===== config.mk =====
export PLATFORM = asap7
export DESIGN_NAME = alu_exec_flat
export DESIGN_NICKNAME = d
export VERILOG_FILES = /design/src/rtl/cpu_pkg.sv /design/src/rtl/alu_exec_if.sv /design/src/rtl/alu_divider.sv /design/src/rtl/alu_exec.sv /design/src/flat_wrapper.sv
export SDC_FILE = /design/constraint.sdc
export NUM_CORES = 2
export LEC_CHECK = 0
export ABC_AREA = 0
export BUFFER_PORTS_ARGS = -buffer_cell BUFx4_ASAP7_75t_R
export CAP_MARGIN = 10
export CORE_MARGIN = 2
export CORE_UTILIZATION = 55
export CORNER = TC
export CTS_CLUSTER_DIAMETER = 25
export DETAILED_ROUTE_END_ITERATION = 12
export PLACE_DENSITY_LB_ADDON = 0.25
export SLEW_MARGIN = 20
export SYNTH_ARGS = -nofsm -noshare
export SYNTH_HDL_FRONTEND = slang
export SYNTH_SLANG_ARGS = --single-unit

===== constraint.sdc =====
# times in ps, capacitances in fF
create_clock -name clk -period 2760 [get_ports clk]
set_clock_uncertainty 5 [all_clocks]
set_input_delay 138 -clock clk [delete_from_list [all_inputs] [get_ports clk]]
set_output_delay 138 -clock clk [all_outputs]
set_load 5 [all_outputs]

===== src/rtl/cpu_pkg.sv =====
`default_nettype none
// +----------------------------------------------------------------------+
// | Package     : cpu_pkg                                                |
// | Description : Definitions shared by the control unit and the ALU:    |
// |               op_select codes, flag-vector bit positions, the ALU    |
// |               FSM state type and an iterative-op classifier.         |
// | Revision    : 1.0 - initial release                                  |
// +----------------------------------------------------------------------+
package cpu_pkg;

    // op_select encoding, identical to what the control unit drives
    localparam logic [4:0] OP_ADD      = 5'd1;
    localparam logic [4:0] OP_SUB      = 5'd2;
    localparam logic [4:0] OP_LSL      = 5'd3;
    localparam logic [4:0] OP_LSR      = 5'd4;
    localparam logic [4:0] OP_RSL      = 5'd5;
    localparam logic [4:0] OP_RSR      = 5'd6;
    localparam logic [4:0] OP_MUL      = 5'd7;
    localparam logic [4:0] OP_DIV      = 5'd8;
    localparam logic [4:0] OP_MOD      = 5'd9;
    localparam logic [4:0] OP_AND      = 5'd10;
    localparam logic [4:0] OP_OR       = 5'd11;
    localparam logic [4:0] OP_XOR      = 5'd12;
    localparam logic [4:0] OP_NOT      = 5'd13;
    localparam logic [4:0] OP_INC      = 5'd14;
    localparam logic [4:0] OP_DEC      = 5'd15;
    localparam logic [4:0] OP_ADDR_INC = 5'd16;
    localparam logic [4:0] OP_PASS     = 5'd17;
    localparam logic [4:0] OP_CMP      = 5'd18;
    localparam logic [4:0] OP_POW      = 5'd19;
    localparam logic [4:0] OP_LOG2     = 5'd20;
    localparam logic [4:0] OP_LOG10    = 5'd21;
    localparam logic [4:0] OP_SQRT     = 5'd22;

    // Bit positions inside the {Z,N,C,V} flag vector
    localparam logic [1:0] FLAG_Z = 2'd3;
    localparam logic [1:0] FLAG_N = 2'd2;
    localparam logic [1:0] FLAG_C = 2'd1;
    localparam logic [1:0] FLAG_V = 2'd0;

    typedef enum logic [1:0] {
        IDLE = 2'd0,
        RUN  = 2'd1,
        DONE = 2'd2
    } state_t;

    // Ops that run through the multi-cycle RUN state
    function automatic logic op_is_iterative(input logic [4:0] op);
        return (op == OP_MUL) || (op == OP_DIV) || (op == OP_MOD) ||
               (op == OP_POW) || (op == OP_SQRT);
    endfunction

endpackage
`default_nettype wire


===== src/rtl/alu_exec_if.sv =====
`default_nettype none
// +----------------------------------------------------------------------+
// | Interface   : alu_exec_if                                            |
// | Description : Request/response bundle between control unit (master) |
// |               and execution ALU (slave).                             |
// |   start_i, op_select_i, a_i, b_i : request, driven by the master     |
// |   busy_o, done_o, result_o, flags_o, illegal_o : ALU response        |
// | Revision    : 1.0 - initial release                                  |
// +----------------------------------------------------------------------+
interface alu_exec_if #(
    parameter int WIDTH = 16
);
    logic             start_i;
    logic [4:0]       op_select_i;
    logic [WIDTH-1:0] a_i;
    logic [WIDTH-1:0] b_i;
    logic             busy_o;
    logic             done_o;
    logic [WIDTH-1:0] result_o;
    logic [3:0]       flags_o;
    logic             illegal_o;

    modport master (
        output start_i, op_select_i, a_i, b_i,
        input  busy_o, done_o, result_o, flags_o, illegal_o
    );

    modport slave (
        input  start_i, op_select_i, a_i, b_i,
        output busy_o, done_o, result_o, flags_o, illegal_o
    );
endinterface
`default_nettype wire


===== src/rtl/alu_divider.sv =====
`default_nettype none
// +----------------------------------------------------------------------+
// | Module      : alu_divider                                            |
// | Description : One restoring-division step (one quotient bit).        |
// |   i_rem     : partial remainder                                      |
// |   i_quo     : dividend bits still to consume (MSB first); quotient   |
// |               bits shift in at the LSB                               |
// |   i_divisor : divisor                                                |
// |   o_rem, o_quo : values after this step                              |
// | Revision    : 1.0 - initial release                                  |
// +----------------------------------------------------------------------+
module alu_divider #(
    parameter int WIDTH = 16
) (
    input  wire  [WIDTH-1:0] i_rem,
    input  wire  [WIDTH-1:0] i_quo,
    input  wire  [WIDTH-1:0] i_divisor,
    output logic [WIDTH-1:0] o_rem,
    output logic [WIDTH-1:0] o_quo
);
    logic [WIDTH:0] w_shifted;
    logic [WIDTH:0] w_trial;

    // The extra top bit of w_trial is the borrow: set means "restore".
    // A zero divisor never borrows, giving an all-ones quotient and rem = A.
    assign w_shifted = {i_rem, i_quo[WIDTH-1]};
    assign w_trial   = w_shifted - {1'b0, i_divisor};
    assign o_rem     = w_trial[WIDTH] ? w_shifted[WIDTH-1:0] : w_trial[WIDTH-1:0];
    assign o_quo     = {i_quo[WIDTH-2:0], ~w_trial[WIDTH]};
endmodule
`default_nettype wire


===== src/rtl/alu_exec.sv =====
`default_nettype none
// +----------------------------------------------------------------------+
// | Module      : alu_exec                                               |
// | Description : Execution-stage ALU. Single-cycle ops finish in one    |
// |               cycle; MUL/DIV/MOD/POW/SQRT iterate in RUN. Holds the  |
// |               {Z,N,C,V} flags register, written only on done.        |
// |   clk, rst : clock, synchronous active-high reset                    |
// |   bus      : alu_exec_if slave (start/op/operands in, busy/done/     |
// |              result/flags/illegal out)                               |
// | Revision    : 1.0 - initial release                                  |
// +----------------------------------------------------------------------+
module alu_exec
    import cpu_pkg::*;
#(
    parameter int WIDTH = 16
) (
    input  wire       clk,
    input  wire       rst,
    alu_exec_if.slave bus
);
    localparam int c_CW = $clog2(WIDTH);

    state_t             r_state;
    logic               r_busy, r_done, r_ill;
    logic [WIDTH-1:0]   r_result;
    logic [3:0]         r_flags;
    logic [4:0]         r_op;
    logic [c_CW-1:0]    r_cnt;
    logic [WIDTH-1:0]   r_opa;          // multiplier / dividend-quotient / exponent / radicand
    logic [2*WIDTH-1:0] r_acc, r_mcand; // MUL accumulator and shifted multiplicand
    logic [WIDTH+1:0]   r_rem;          // DIV and SQRT partial remainder
    logic [WIDTH-1:0]   r_root, r_divisor, r_pow_res, r_pow_base;
    logic               r_bzero, r_pow_ovf, r_base_ovf;

    logic [WIDTH-1:0]   w_a, w_b;
    logic [3:0]         w_sh;
    assign w_a  = bus.a_i;
    assign w_b  = bus.b_i;
    assign w_sh = w_b[3:0];

    function automatic logic [3:0] pack_flags(input logic [WIDTH-1:0] res, input logic c, input logic v);
        logic [3:0] f;
        f         = '0;
        f[FLAG_Z] = (res == '0);
        f[FLAG_N] = res[WIDTH-1];
        f[FLAG_C] = c;
        f[FLAG_V] = v;
        return f;
    endfunction

    // ---------------- single-cycle datapath ----------------
    logic [WIDTH:0]   w_sum, w_diff, w_inc, w_dec, w_lsl, w_lsr;
    logic [WIDTH-1:0] w_res;
    logic             w_c, w_v, w_upd, w_ill;
    logic [WIDTH+15:0] w_a_ext;

    assign w_sum   = {1'b0, w_a} + {1'b0, w_b};
    assign w_diff  = {1'b0, w_a} - {1'b0, w_b};
    assign w_inc   = {1'b0, w_a} + (WIDTH+1)'(1);
    assign w_dec   = {1'b0, w_a} - (WIDTH+1)'(1);
    // Extra bit catches the last bit shifted out (stays 0 for a zero shift)
    assign w_lsl   = {1'b0, w_a} << w_sh;
    assign w_lsr   = {w_a, 1'b0} >> w_sh;
    assign w_a_ext = {16'b0, w_a};

    always_comb begin
        w_res = '0;
        w_c   = 1'b0;
        w_v   = 1'b0;
        w_upd = 1'b1;
        w_ill = 1'b0;
        case (bus.op_select_i)
            OP_ADD: begin
                w_res = w_sum[WIDTH-1:0];
                w_c   = w_sum[WIDTH];
                w_v   = (w_a[WIDTH-1] == w_b[WIDTH-1]) && (w_res[WIDTH-1] != w_a[WIDTH-1]);
            end
            OP_SUB, OP_CMP: begin
                w_res = (bus.op_select_i == OP_CMP) ? w_a : w_diff[WIDTH-1:0];
                w_c   = w_diff[WIDTH];
                w_v   = (w_a[WIDTH-1] != w_b[WIDTH-1]) && (w_diff[WIDTH-1] != w_a[WIDTH-1]);
            end
            OP_LSL:  begin w_res = w_lsl[WIDTH-1:0]; w_c = w_lsl[WIDTH]; end
            OP_LSR:  begin w_res = w_lsr[WIDTH:1];   w_c = w_lsr[0];     end
            OP_RSL:  w_res = (w_a << w_sh) | (w_a >> (WIDTH - int'(w_sh)));
            OP_RSR:  w_res = (w_a >> w_sh) | (w_a << (WIDTH - int'(w_sh)));
            OP_AND:  w_res = w_a & w_b;
            OP_OR:   w_res = w_a | w_b;
            OP_XOR:  w_res = w_a ^ w_b;
            OP_NOT:  w_res = ~w_a;
            OP_INC: begin
                w_res = w_inc[WIDTH-1:0];
                w_c   = w_inc[WIDTH];
                w_v   = ~w_a[WIDTH-1] & w_res[WIDTH-1];
            end
            OP_DEC: begin
                w_res = w_dec[WIDTH-1:0];
                w_c   = w_dec[WIDTH];
                w_v   = w_a[WIDTH-1] & ~w_res[WIDTH-1];
            end
            OP_ADDR_INC: begin w_res = w_inc[WIDTH-1:0]; w_upd = 1'b0; end
            OP_PASS:     begin w_res = w_b;              w_upd = 1'b0; end
            OP_LOG2: begin
                for (int i = 0; i < WIDTH; i++) begin
                    if (w_a[i]) w_res = WIDTH'(i);
                end
                w_v = (w_a == '0);
            end
            OP_LOG10: begin
                if (w_a_ext >= (WIDTH+16)'(10))    w_res = WIDTH'(1);
                if (w_a_ext >= (WIDTH+16)'(100))   w_res = WIDTH'(2);
                if (w_a_ext >= (WIDTH+16)'(1000))  w_res = WIDTH'(3);
                if (w_a_ext >= (WIDTH+16)'(10000)) w_res = WIDTH'(4);
                w_v = (w_a == '0);
            end
            OP_MUL, OP_DIV, OP_MOD, OP_POW, OP_SQRT: w_upd = 1'b0;
            default: begin w_upd = 1'b0; w_ill = 1'b1; end
        endcase
    end

    // ---------------- iterative step datapath ----------------
    logic [2*WIDTH-1:0] w_acc_nxt, w_pow_prod, w_pow_sq;
    logic [WIDTH-1:0]   w_div_rem, w_div_quo, w_pow_res_nxt, w_root_nxt;
    logic               w_pow_ovf_nxt, w_base_ovf_nxt, w_sq_ge;
    logic [WIDTH+1:0]   w_sq_sh, w_sq_trial, w_sq_rem_nxt;

    alu_divider #(.WIDTH(WIDTH)) u_divider (
        .i_rem     (r_rem[WIDTH-1:0]),
        .i_quo     (r_opa),
        .i_divisor (r_divisor),
        .o_rem     (w_div_rem),
        .o_quo     (w_div_quo)
    );

    assign w_acc_nxt  = r_opa[0] ? (r_acc + r_mcand) : r_acc;
    assign w_pow_prod = {{WIDTH{1'b0}}, r_pow_res}  * {{WIDTH{1'b0}}, r_pow_base};
    assign w_pow_sq   = {{WIDTH{1'b0}}, r_pow_base} * {{WIDTH{1'b0}}, r_pow_base};
    assign w_pow_res_nxt = r_opa[0] ? w_pow_prod[WIDTH-1:0] : r_pow_res;
    // r_base_ovf marks a base whose true value no longer fits; multiplying it
    // into the result is an overflow even if the truncated product looks small.
    assign w_pow_ovf_nxt  = r_pow_ovf | (r_opa[0] & ((w_pow_prod[2*WIDTH-1:WIDTH] != '0) | r_base_ovf));
    assign w_base_ovf_nxt = r_base_ovf | (w_pow_sq[2*WIDTH-1:WIDTH] != '0);

    // Digit-by-digit root: bring down two radicand bits, try (root<<2)|1
    assign w_sq_sh      = (r_rem << 2) | {{WIDTH{1'b0}}, r_opa[WIDTH-1 -: 2]};
    assign w_sq_trial   = {r_root, 2'b01};
    assign w_sq_ge      = (w_sq_sh >= w_sq_trial);
    assign w_sq_rem_nxt = w_sq_ge ? (w_sq_sh - w_sq_trial) : w_sq_sh;
    assign w_root_nxt   = (r_root << 1) | {{(WIDTH-1){1'b0}}, w_sq_ge};

    logic [WIDTH-1:0] w_fin_res;
    logic             w_fin_c, w_fin_v;
    always_comb begin
        w_fin_res = w_root_nxt;
        w_fin_c   = 1'b0;
        w_fin_v   = 1'b0;
        case (r_op)
            OP_MUL: begin
                w_fin_res = w_acc_nxt[WIDTH-1:0];
                w_fin_c   = (w_acc_nxt[2*WIDTH-1:WIDTH] != '0);
                w_fin_v   = w_fin_c;
            end
            OP_DIV: begin w_fin_res = w_div_quo; w_fin_v = r_bzero; end
            OP_MOD: begin w_fin_res = w_div_rem; w_fin_v = r_bzero; end
            OP_POW: begin w_fin_res = w_pow_res_nxt; w_fin_v = w_pow_ovf_nxt; end
            default: ;
        endcase
    end

    // ---------------- control FSM ----------------
    always_ff @(posedge clk) begin
        if (rst) begin
            r_state    <= IDLE;
            r_busy     <= 1'b0;
            r_done     <= 1'b0;
            r_ill      <= 1'b0;
            r_result   <= '0;
            r_flags    <= '0;
            r_op       <= '0;
            r_cnt      <= '0;
            r_opa      <= '0;
            r_acc      <= '0;
            r_mcand    <= '0;
            r_rem      <= '0;
            r_root     <= '0;
            r_divisor  <= '0;
            r_bzero    <= 1'b0;
            r_pow_res  <= '0;
            r_pow_base <= '0;
            r_pow_ovf  <= 1'b0;
            r_base_ovf <= 1'b0;
        end else begin
            r_done <= 1'b0;
            r_ill  <= 1'b0;
            case (r_state)
                IDLE, DONE: begin
                    r_state <= IDLE;
                    if (bus.start_i) begin
                        r_op <= bus.op_select_i;
                        if (op_is_iterative(bus.op_select_i)) begin
                            r_state    <= RUN;
                            r_busy     <= 1'b1;
                            r_cnt      <= (bus.op_select_i == OP_SQRT) ? c_CW'(WIDTH/2 - 1) : c_CW'(WIDTH - 1);
                            r_opa      <= ((bus.op_select_i == OP_MUL) || (bus.op_select_i == OP_POW)) ? w_b : w_a;
                            r_acc      <= '0;
                            r_mcand    <= {{WIDTH{1'b0}}, w_a};
                            r_rem      <= '0;
                            r_root     <= '0;
                            r_divisor  <= w_b;
                            r_bzero    <= (w_b == '0);
                            r_pow_res  <= WIDTH'(1);
                            r_pow_base <= w_a;
                            r_pow_ovf  <= 1'b0;
                            r_base_ovf <= 1'b0;
                        end else begin
                            r_state  <= DONE;
                            r_done   <= 1'b1;
                            r_ill    <= w_ill;
                            r_result <= w_res;
                            if (w_upd) r_flags <= pack_flags(w_res, w_c, w_v);
                        end
                    end
                end
                RUN: begin
                    case (r_op)
                        OP_MUL: begin
                            r_acc   <= w_acc_nxt;
                            r_mcand <= r_mcand << 1;
                            r_opa   <= r_opa >> 1;
                        end
                        OP_DIV, OP_MOD: begin
                            r_rem <= {2'b00, w_div_rem};
                            r_opa <= w_div_quo;
                        end
                        OP_POW: begin
                            r_pow_res  <= w_pow_res_nxt;
                            r_pow_base <= w_pow_sq[WIDTH-1:0];
                            r_pow_ovf  <= w_pow_ovf_nxt;
                            r_base_ovf <= w_base_ovf_nxt;
                            r_opa      <= r_opa >> 1;
                        end
                        default: begin
                            r_rem  <= w_sq_rem_nxt;
                            r_root <= w_root_nxt;
                            r_opa  <= r_opa << 2;
                        end
                    endcase
                    if (r_cnt == '0) begin
                        r_state  <= DONE;
                        r_busy   <= 1'b0;
                        r_done   <= 1'b1;
                        r_result <= w_fin_res;
                        r_flags  <= pack_flags(w_fin_res, w_fin_c, w_fin_v);
                    end else begin
                        r_cnt <= r_cnt - c_CW'(1);
                    end
                end
                default: r_state <= IDLE;
            endcase
        end
    end

    assign bus.busy_o    = r_busy;
    assign bus.done_o    = r_done;
    assign bus.result_o  = r_result;
    assign bus.flags_o   = r_flags;
    assign bus.illegal_o = r_ill;
endmodule
`default_nettype wire


===== src/flat_wrapper.sv =====
// flat-port wrapper written by rule: the top's interface ports become plain ports
module alu_exec_flat import cpu_pkg::*;
#(
    parameter int WIDTH = 16
)
  (clk, rst, bus_start_i, bus_op_select_i, bus_a_i, bus_b_i, bus_busy_o, bus_done_o, bus_result_o, bus_flags_o, bus_illegal_o);
  alu_exec_if #(.WIDTH(WIDTH)) bus_i ();
  input  wire clk;
  input  wire rst;
  input wire logic [$bits(bus_i.start_i)-1:0] bus_start_i;
  input wire logic [$bits(bus_i.op_select_i)-1:0] bus_op_select_i;
  input wire logic [$bits(bus_i.a_i)-1:0] bus_a_i;
  input wire logic [$bits(bus_i.b_i)-1:0] bus_b_i;
  output wire logic [$bits(bus_i.busy_o)-1:0] bus_busy_o;
  output wire logic [$bits(bus_i.done_o)-1:0] bus_done_o;
  output wire logic [$bits(bus_i.result_o)-1:0] bus_result_o;
  output wire logic [$bits(bus_i.flags_o)-1:0] bus_flags_o;
  output wire logic [$bits(bus_i.illegal_o)-1:0] bus_illegal_o;
  assign bus_i.start_i = bus_start_i;
  assign bus_i.op_select_i = bus_op_select_i;
  assign bus_i.a_i = bus_a_i;
  assign bus_i.b_i = bus_b_i;
  assign bus_busy_o = bus_i.busy_o;
  assign bus_done_o = bus_i.done_o;
  assign bus_result_o = bus_i.result_o;
  assign bus_flags_o = bus_i.flags_o;
  assign bus_illegal_o = bus_i.illegal_o;
  alu_exec #(.WIDTH(WIDTH)) u_core (.clk(clk), .rst(rst), .bus(bus_i));
endmodule

==> out/metrics.cfg <==
[route]
vias = 44300
vias_per_cell = 8.73
dr.pass1.iters = 6
drtAntennaViolNets = 0
dr_wl_m4_um = 2270
wl_m3_um = 6810
dr.first_iter.drc_count = 1355
wl_per_cell_um = 2.84
routed_wl_um = 14400
drcViolationCount = 0
wl_m2_um = 5060

[clock_network]
postCtsHoldBufs = 0
cts_resized = 0
cts_sinks = 197
post-cts-setup-buffers = 0
tritoncts = built
cts_root_buffer = BUFx8
clk_path_buf_depth = 2
numCtsBuffers = 17
cts.htree.levels = 4
path_clk_slew_ps = 16
clk_latency_ps = 86

[placement]
hpwlAfterDp_um = 10800
port_buffers = 62
routabilityCongestion = 0.668
place_ws_ps = 1584

[final_layout]
drive_gt1_share_pct = 36.7
nFillCells = 5408
antenna_cells = 0
multi_input_area_um2 = 442
regArea_um2 = 57.7
syn_to_final_growth_pct = -0.280
final_nets = 5109

[yosys]
syn_area_per_cell_um2 = 0.111
ys_seq_area_share_pct = 10.3
synth_cell_type_count = 46
syn_area_um2 = 558
synth-main-ff-cell = DFFHQNx1
async_reset_ff_share_pct = 0
yosysTopAreaCell = FAx1
syn_nets = 5378
yosysWarnings = 1
ys_seq_elements = 197
netlist_top_cells_area = FAx1, DFFHQNx1, XNOR2x2, NOR2x1, INVx1
synth.top_cell.area_share_pct = 11.2
synthCells = 5033

[sta]
setup_violations = 0
tns_ps = 0
fin_crit_ps = 1200
slew_headroom_pct = 23.6
fmax_mhz = 834
drv_slew = 0
worst_slack_ps = 1560
post-route-period-util_pct = 43.5
tightest_slew_ps = 244
whs_ps = 61.2
rsz0062_at_grt = no
finalHoldViolCount = 0

[setup_path]
setup.worst_path.start_class = flop
arrival_ps = 1269
reg2reg_to = u_core.r_base_ovf
cp-endpoint = u_core.r_base_ovf
crit_fanout = 42
worstSetupPathType = flop to flop
r2r_start = u_core.r_pow_base[2]
r2r_slack_ps = 1560
cp_data_required_time_ps = 2829
critPathLaunch = u_core.r_pow_base[2]
ff2ff_path_depth = 26
end_kind = flop

[pwr]
vdd_drop_max_uv = 510
power.total_w = 0.000318
switchingPower_w = 0.000121
swShare_pct = 38.0
p_per_area_nw_per_um2 = 572
p_leak_nw = 560
power_frac_comb_pct = 42.4
p_int_w = 0.000197
power.share.sequential_pct = 29.8
p_clk_share_pct = 27.8

[global_routing]
grt_pass1_wl_um = 21700
grt_pass1_vias = 38100
grt_max_degree = 86
overflow = 0
grtUsageTotal_pct = 13.1

[flow_run]
maxCapViolations = 0

[hold_path]
hp-class = flop to flop

[floorplan]
io_pins = 63
die_y_um = 35.9
die-width_um = 35.9
design.die.area_um2 = 1290
start_util_pct = 55.6
rows = 117
fp.coreArea_um2 = 1000

[run_status]
run_status = complete, no violations

==> flip-flops by register name, indices dropped and copies added (netlist names) <==
signal                flops
u_core.bus.result_o      16
u_core.bus.done_o         1
u_core.r_pow_ovf          1
u_core.r_base_ovf         1
u_core.bus.flags_o        4
u_core.r_pow_base        16
u_core.r_mcand           32
u_core.r_opa             16
u_core.r_bzero            1
u_core.bus.busy_o         1
u_core.r_rem             16
u_core.bus.illegal_o      1
u_core.r_divisor         16
u_core.r_acc             32
u_core.r_op               5
u_core.r_root            16
u_core.r_pow_res         16
u_core.r_cnt              4
u_core.r_state            2
==> routing by layer <==
layer  share of wire, %  up-vias  GRT usage [%]
M7                    0        -              0
M6                 0.18        0         0.0995
M5                  1.8       24           1.57
M4                   16      301           4.56
M3                   47     3716           25.6
M2                   35    24700           32.2
M1                    -    15500              -
==> power groups by stage <==
stage          registers [W]  logic (W)  clock network (W)
6_report           0.0000949   0.000135          0.0000884
5_1_grt            0.0000949   0.000139          0.0000913
4_1_cts            0.0000949   0.000133          0.0000886
3_5_place_dp       0.0000976   0.000132                  0
3_3_place_gp       0.0000976   0.000132                  0
2_1_floorplan      0.0000942   0.000121                  0
==> layout by cell type, fill, tap and decap left out, types with 18 or more instances in the layout <==
cell,n
NOR2x1,475
AND2x2,257
OA211x2,204
AO32x1,45
AND5x1,18
AOI21x1,89
OR4x1,47
NAND2x1,265
XNOR2x2,287
BUFx3,31
FAx1,305
AOI211x1,50
OA21x2,289
AND3x1,91
OR2x2,192
OAI22x1,48
OA22x2,40
AND4x1,48
XOR2x2,143
AO221x1,37
NAND3x1,21
BUFx4,62
OAI21x1,68
AO21x1,269
INVx1,686
MAJx2,146
DFFHQNx1,181
OR3x1,221
==> critical path, stage by stage, from the launching register on <==
cell and delay [ps]:
DFFHQNx2 150, INVx1 66, OA211x2 60, OR2x2 31, XNOR2x2 34, FAx1 63, FAx1 54, INVx1 23
FAx1 49, INVx1 23, FAx1 45, INVx1 22, FAx1 95, XOR2x2 61, NAND2x1 13, OR3x1 36
NOR3x1 21, AND4x1 34, AOI221x1 25, AO21x1 38, AO21x1 39, XNOR2x2 35, AND5x1 36, AND5x1 42
AND5x1 42, AO21x1 22, AOI21x1 10
==> worst min path at each step <==
stage | startpoint | endpoint | slack, ps | cells past startpoint
after floorplan | u_core.r_opa[3] | u_core.r_opa[3] | 55 | 1
after global placement | u_core.r_pow_base[14] | u_core.r_pow_base[14] | 58 | 1
after detailed placement | u_core.r_pow_base[14] | u_core.r_pow_base[14] | 58 | 1
after CTS | u_core.r_opa[3] | u_core.r_opa[3] | 59 | 1
after global routing | u_core.r_opa[3] | u_core.r_opa[3] | 61 | 1
final | u_core.r_opa[3] | u_core.r_opa[3] | 61 | 1
==> kinds of logic (layout without fill, tap and decap cells) <==
group	Yosys count	count (layout)	share of synthesized area, %
simple gates	1658	1658	26.8
buf+inv	1074	818	10.5
flops	197	197	10.3
compound gates	1217	1217	25.3
xor+xnor	436	436	12.5
fa+ha+maj	451	451	14.6
==> Yosys cell counts (all sizes together) (6+ instances only) <==
cell	count
AND4	48
AO221	38
OR2	192
MAJ	146
OR4	47
OAI22	48
AND5	18
OA21	289
XOR2	143
AO31	7
AO222	7
OAI21	68
OA31	10
OA22	40
DFFHQN	197
AND2	257
NOR2	475
XNOR2	293
AOI22	8
AO21	269
NAND2	265
OR5	16
AOI211	50
FA	305
AOI221	9
INV	690
OA211	204
OA222	13
AO32	45
AO22	13
OR3	221
AND3	92
AOI21	89
BUF	384
NOR3	6
NAND3	21
==> stage by stage <==
| stage | util [%] | cell area (um2) | cells |
|---|---|---|---|
| 5_1_grt | 55.5 | 557 | 5070 |
| 3_5_place_dp | 54.6 | 548 | 5036 |
| 6_report | 55.5 | 557 | 5070 |
| 4_1_cts | 55.5 | 556 | 5068 |
| 2_1_floorplan | - | 558 | 5033 |
| 3_3_place_gp | 54.6 | 548 | 5036 |
==> cell type report <==
type / count / area share [%]
Clock buffer: 18 / 0.967
Clock inverter: 14 / 0.540
Inverter: 690 / 5.43
Multi-Input combinational cell: 3762 / 79.5
Sequential cell: 197 / 10.4
Tap cell: 293 / 1.54
Timing Repair Buffer: 96 / 1.70
Power figures use the tool's default switching activity.
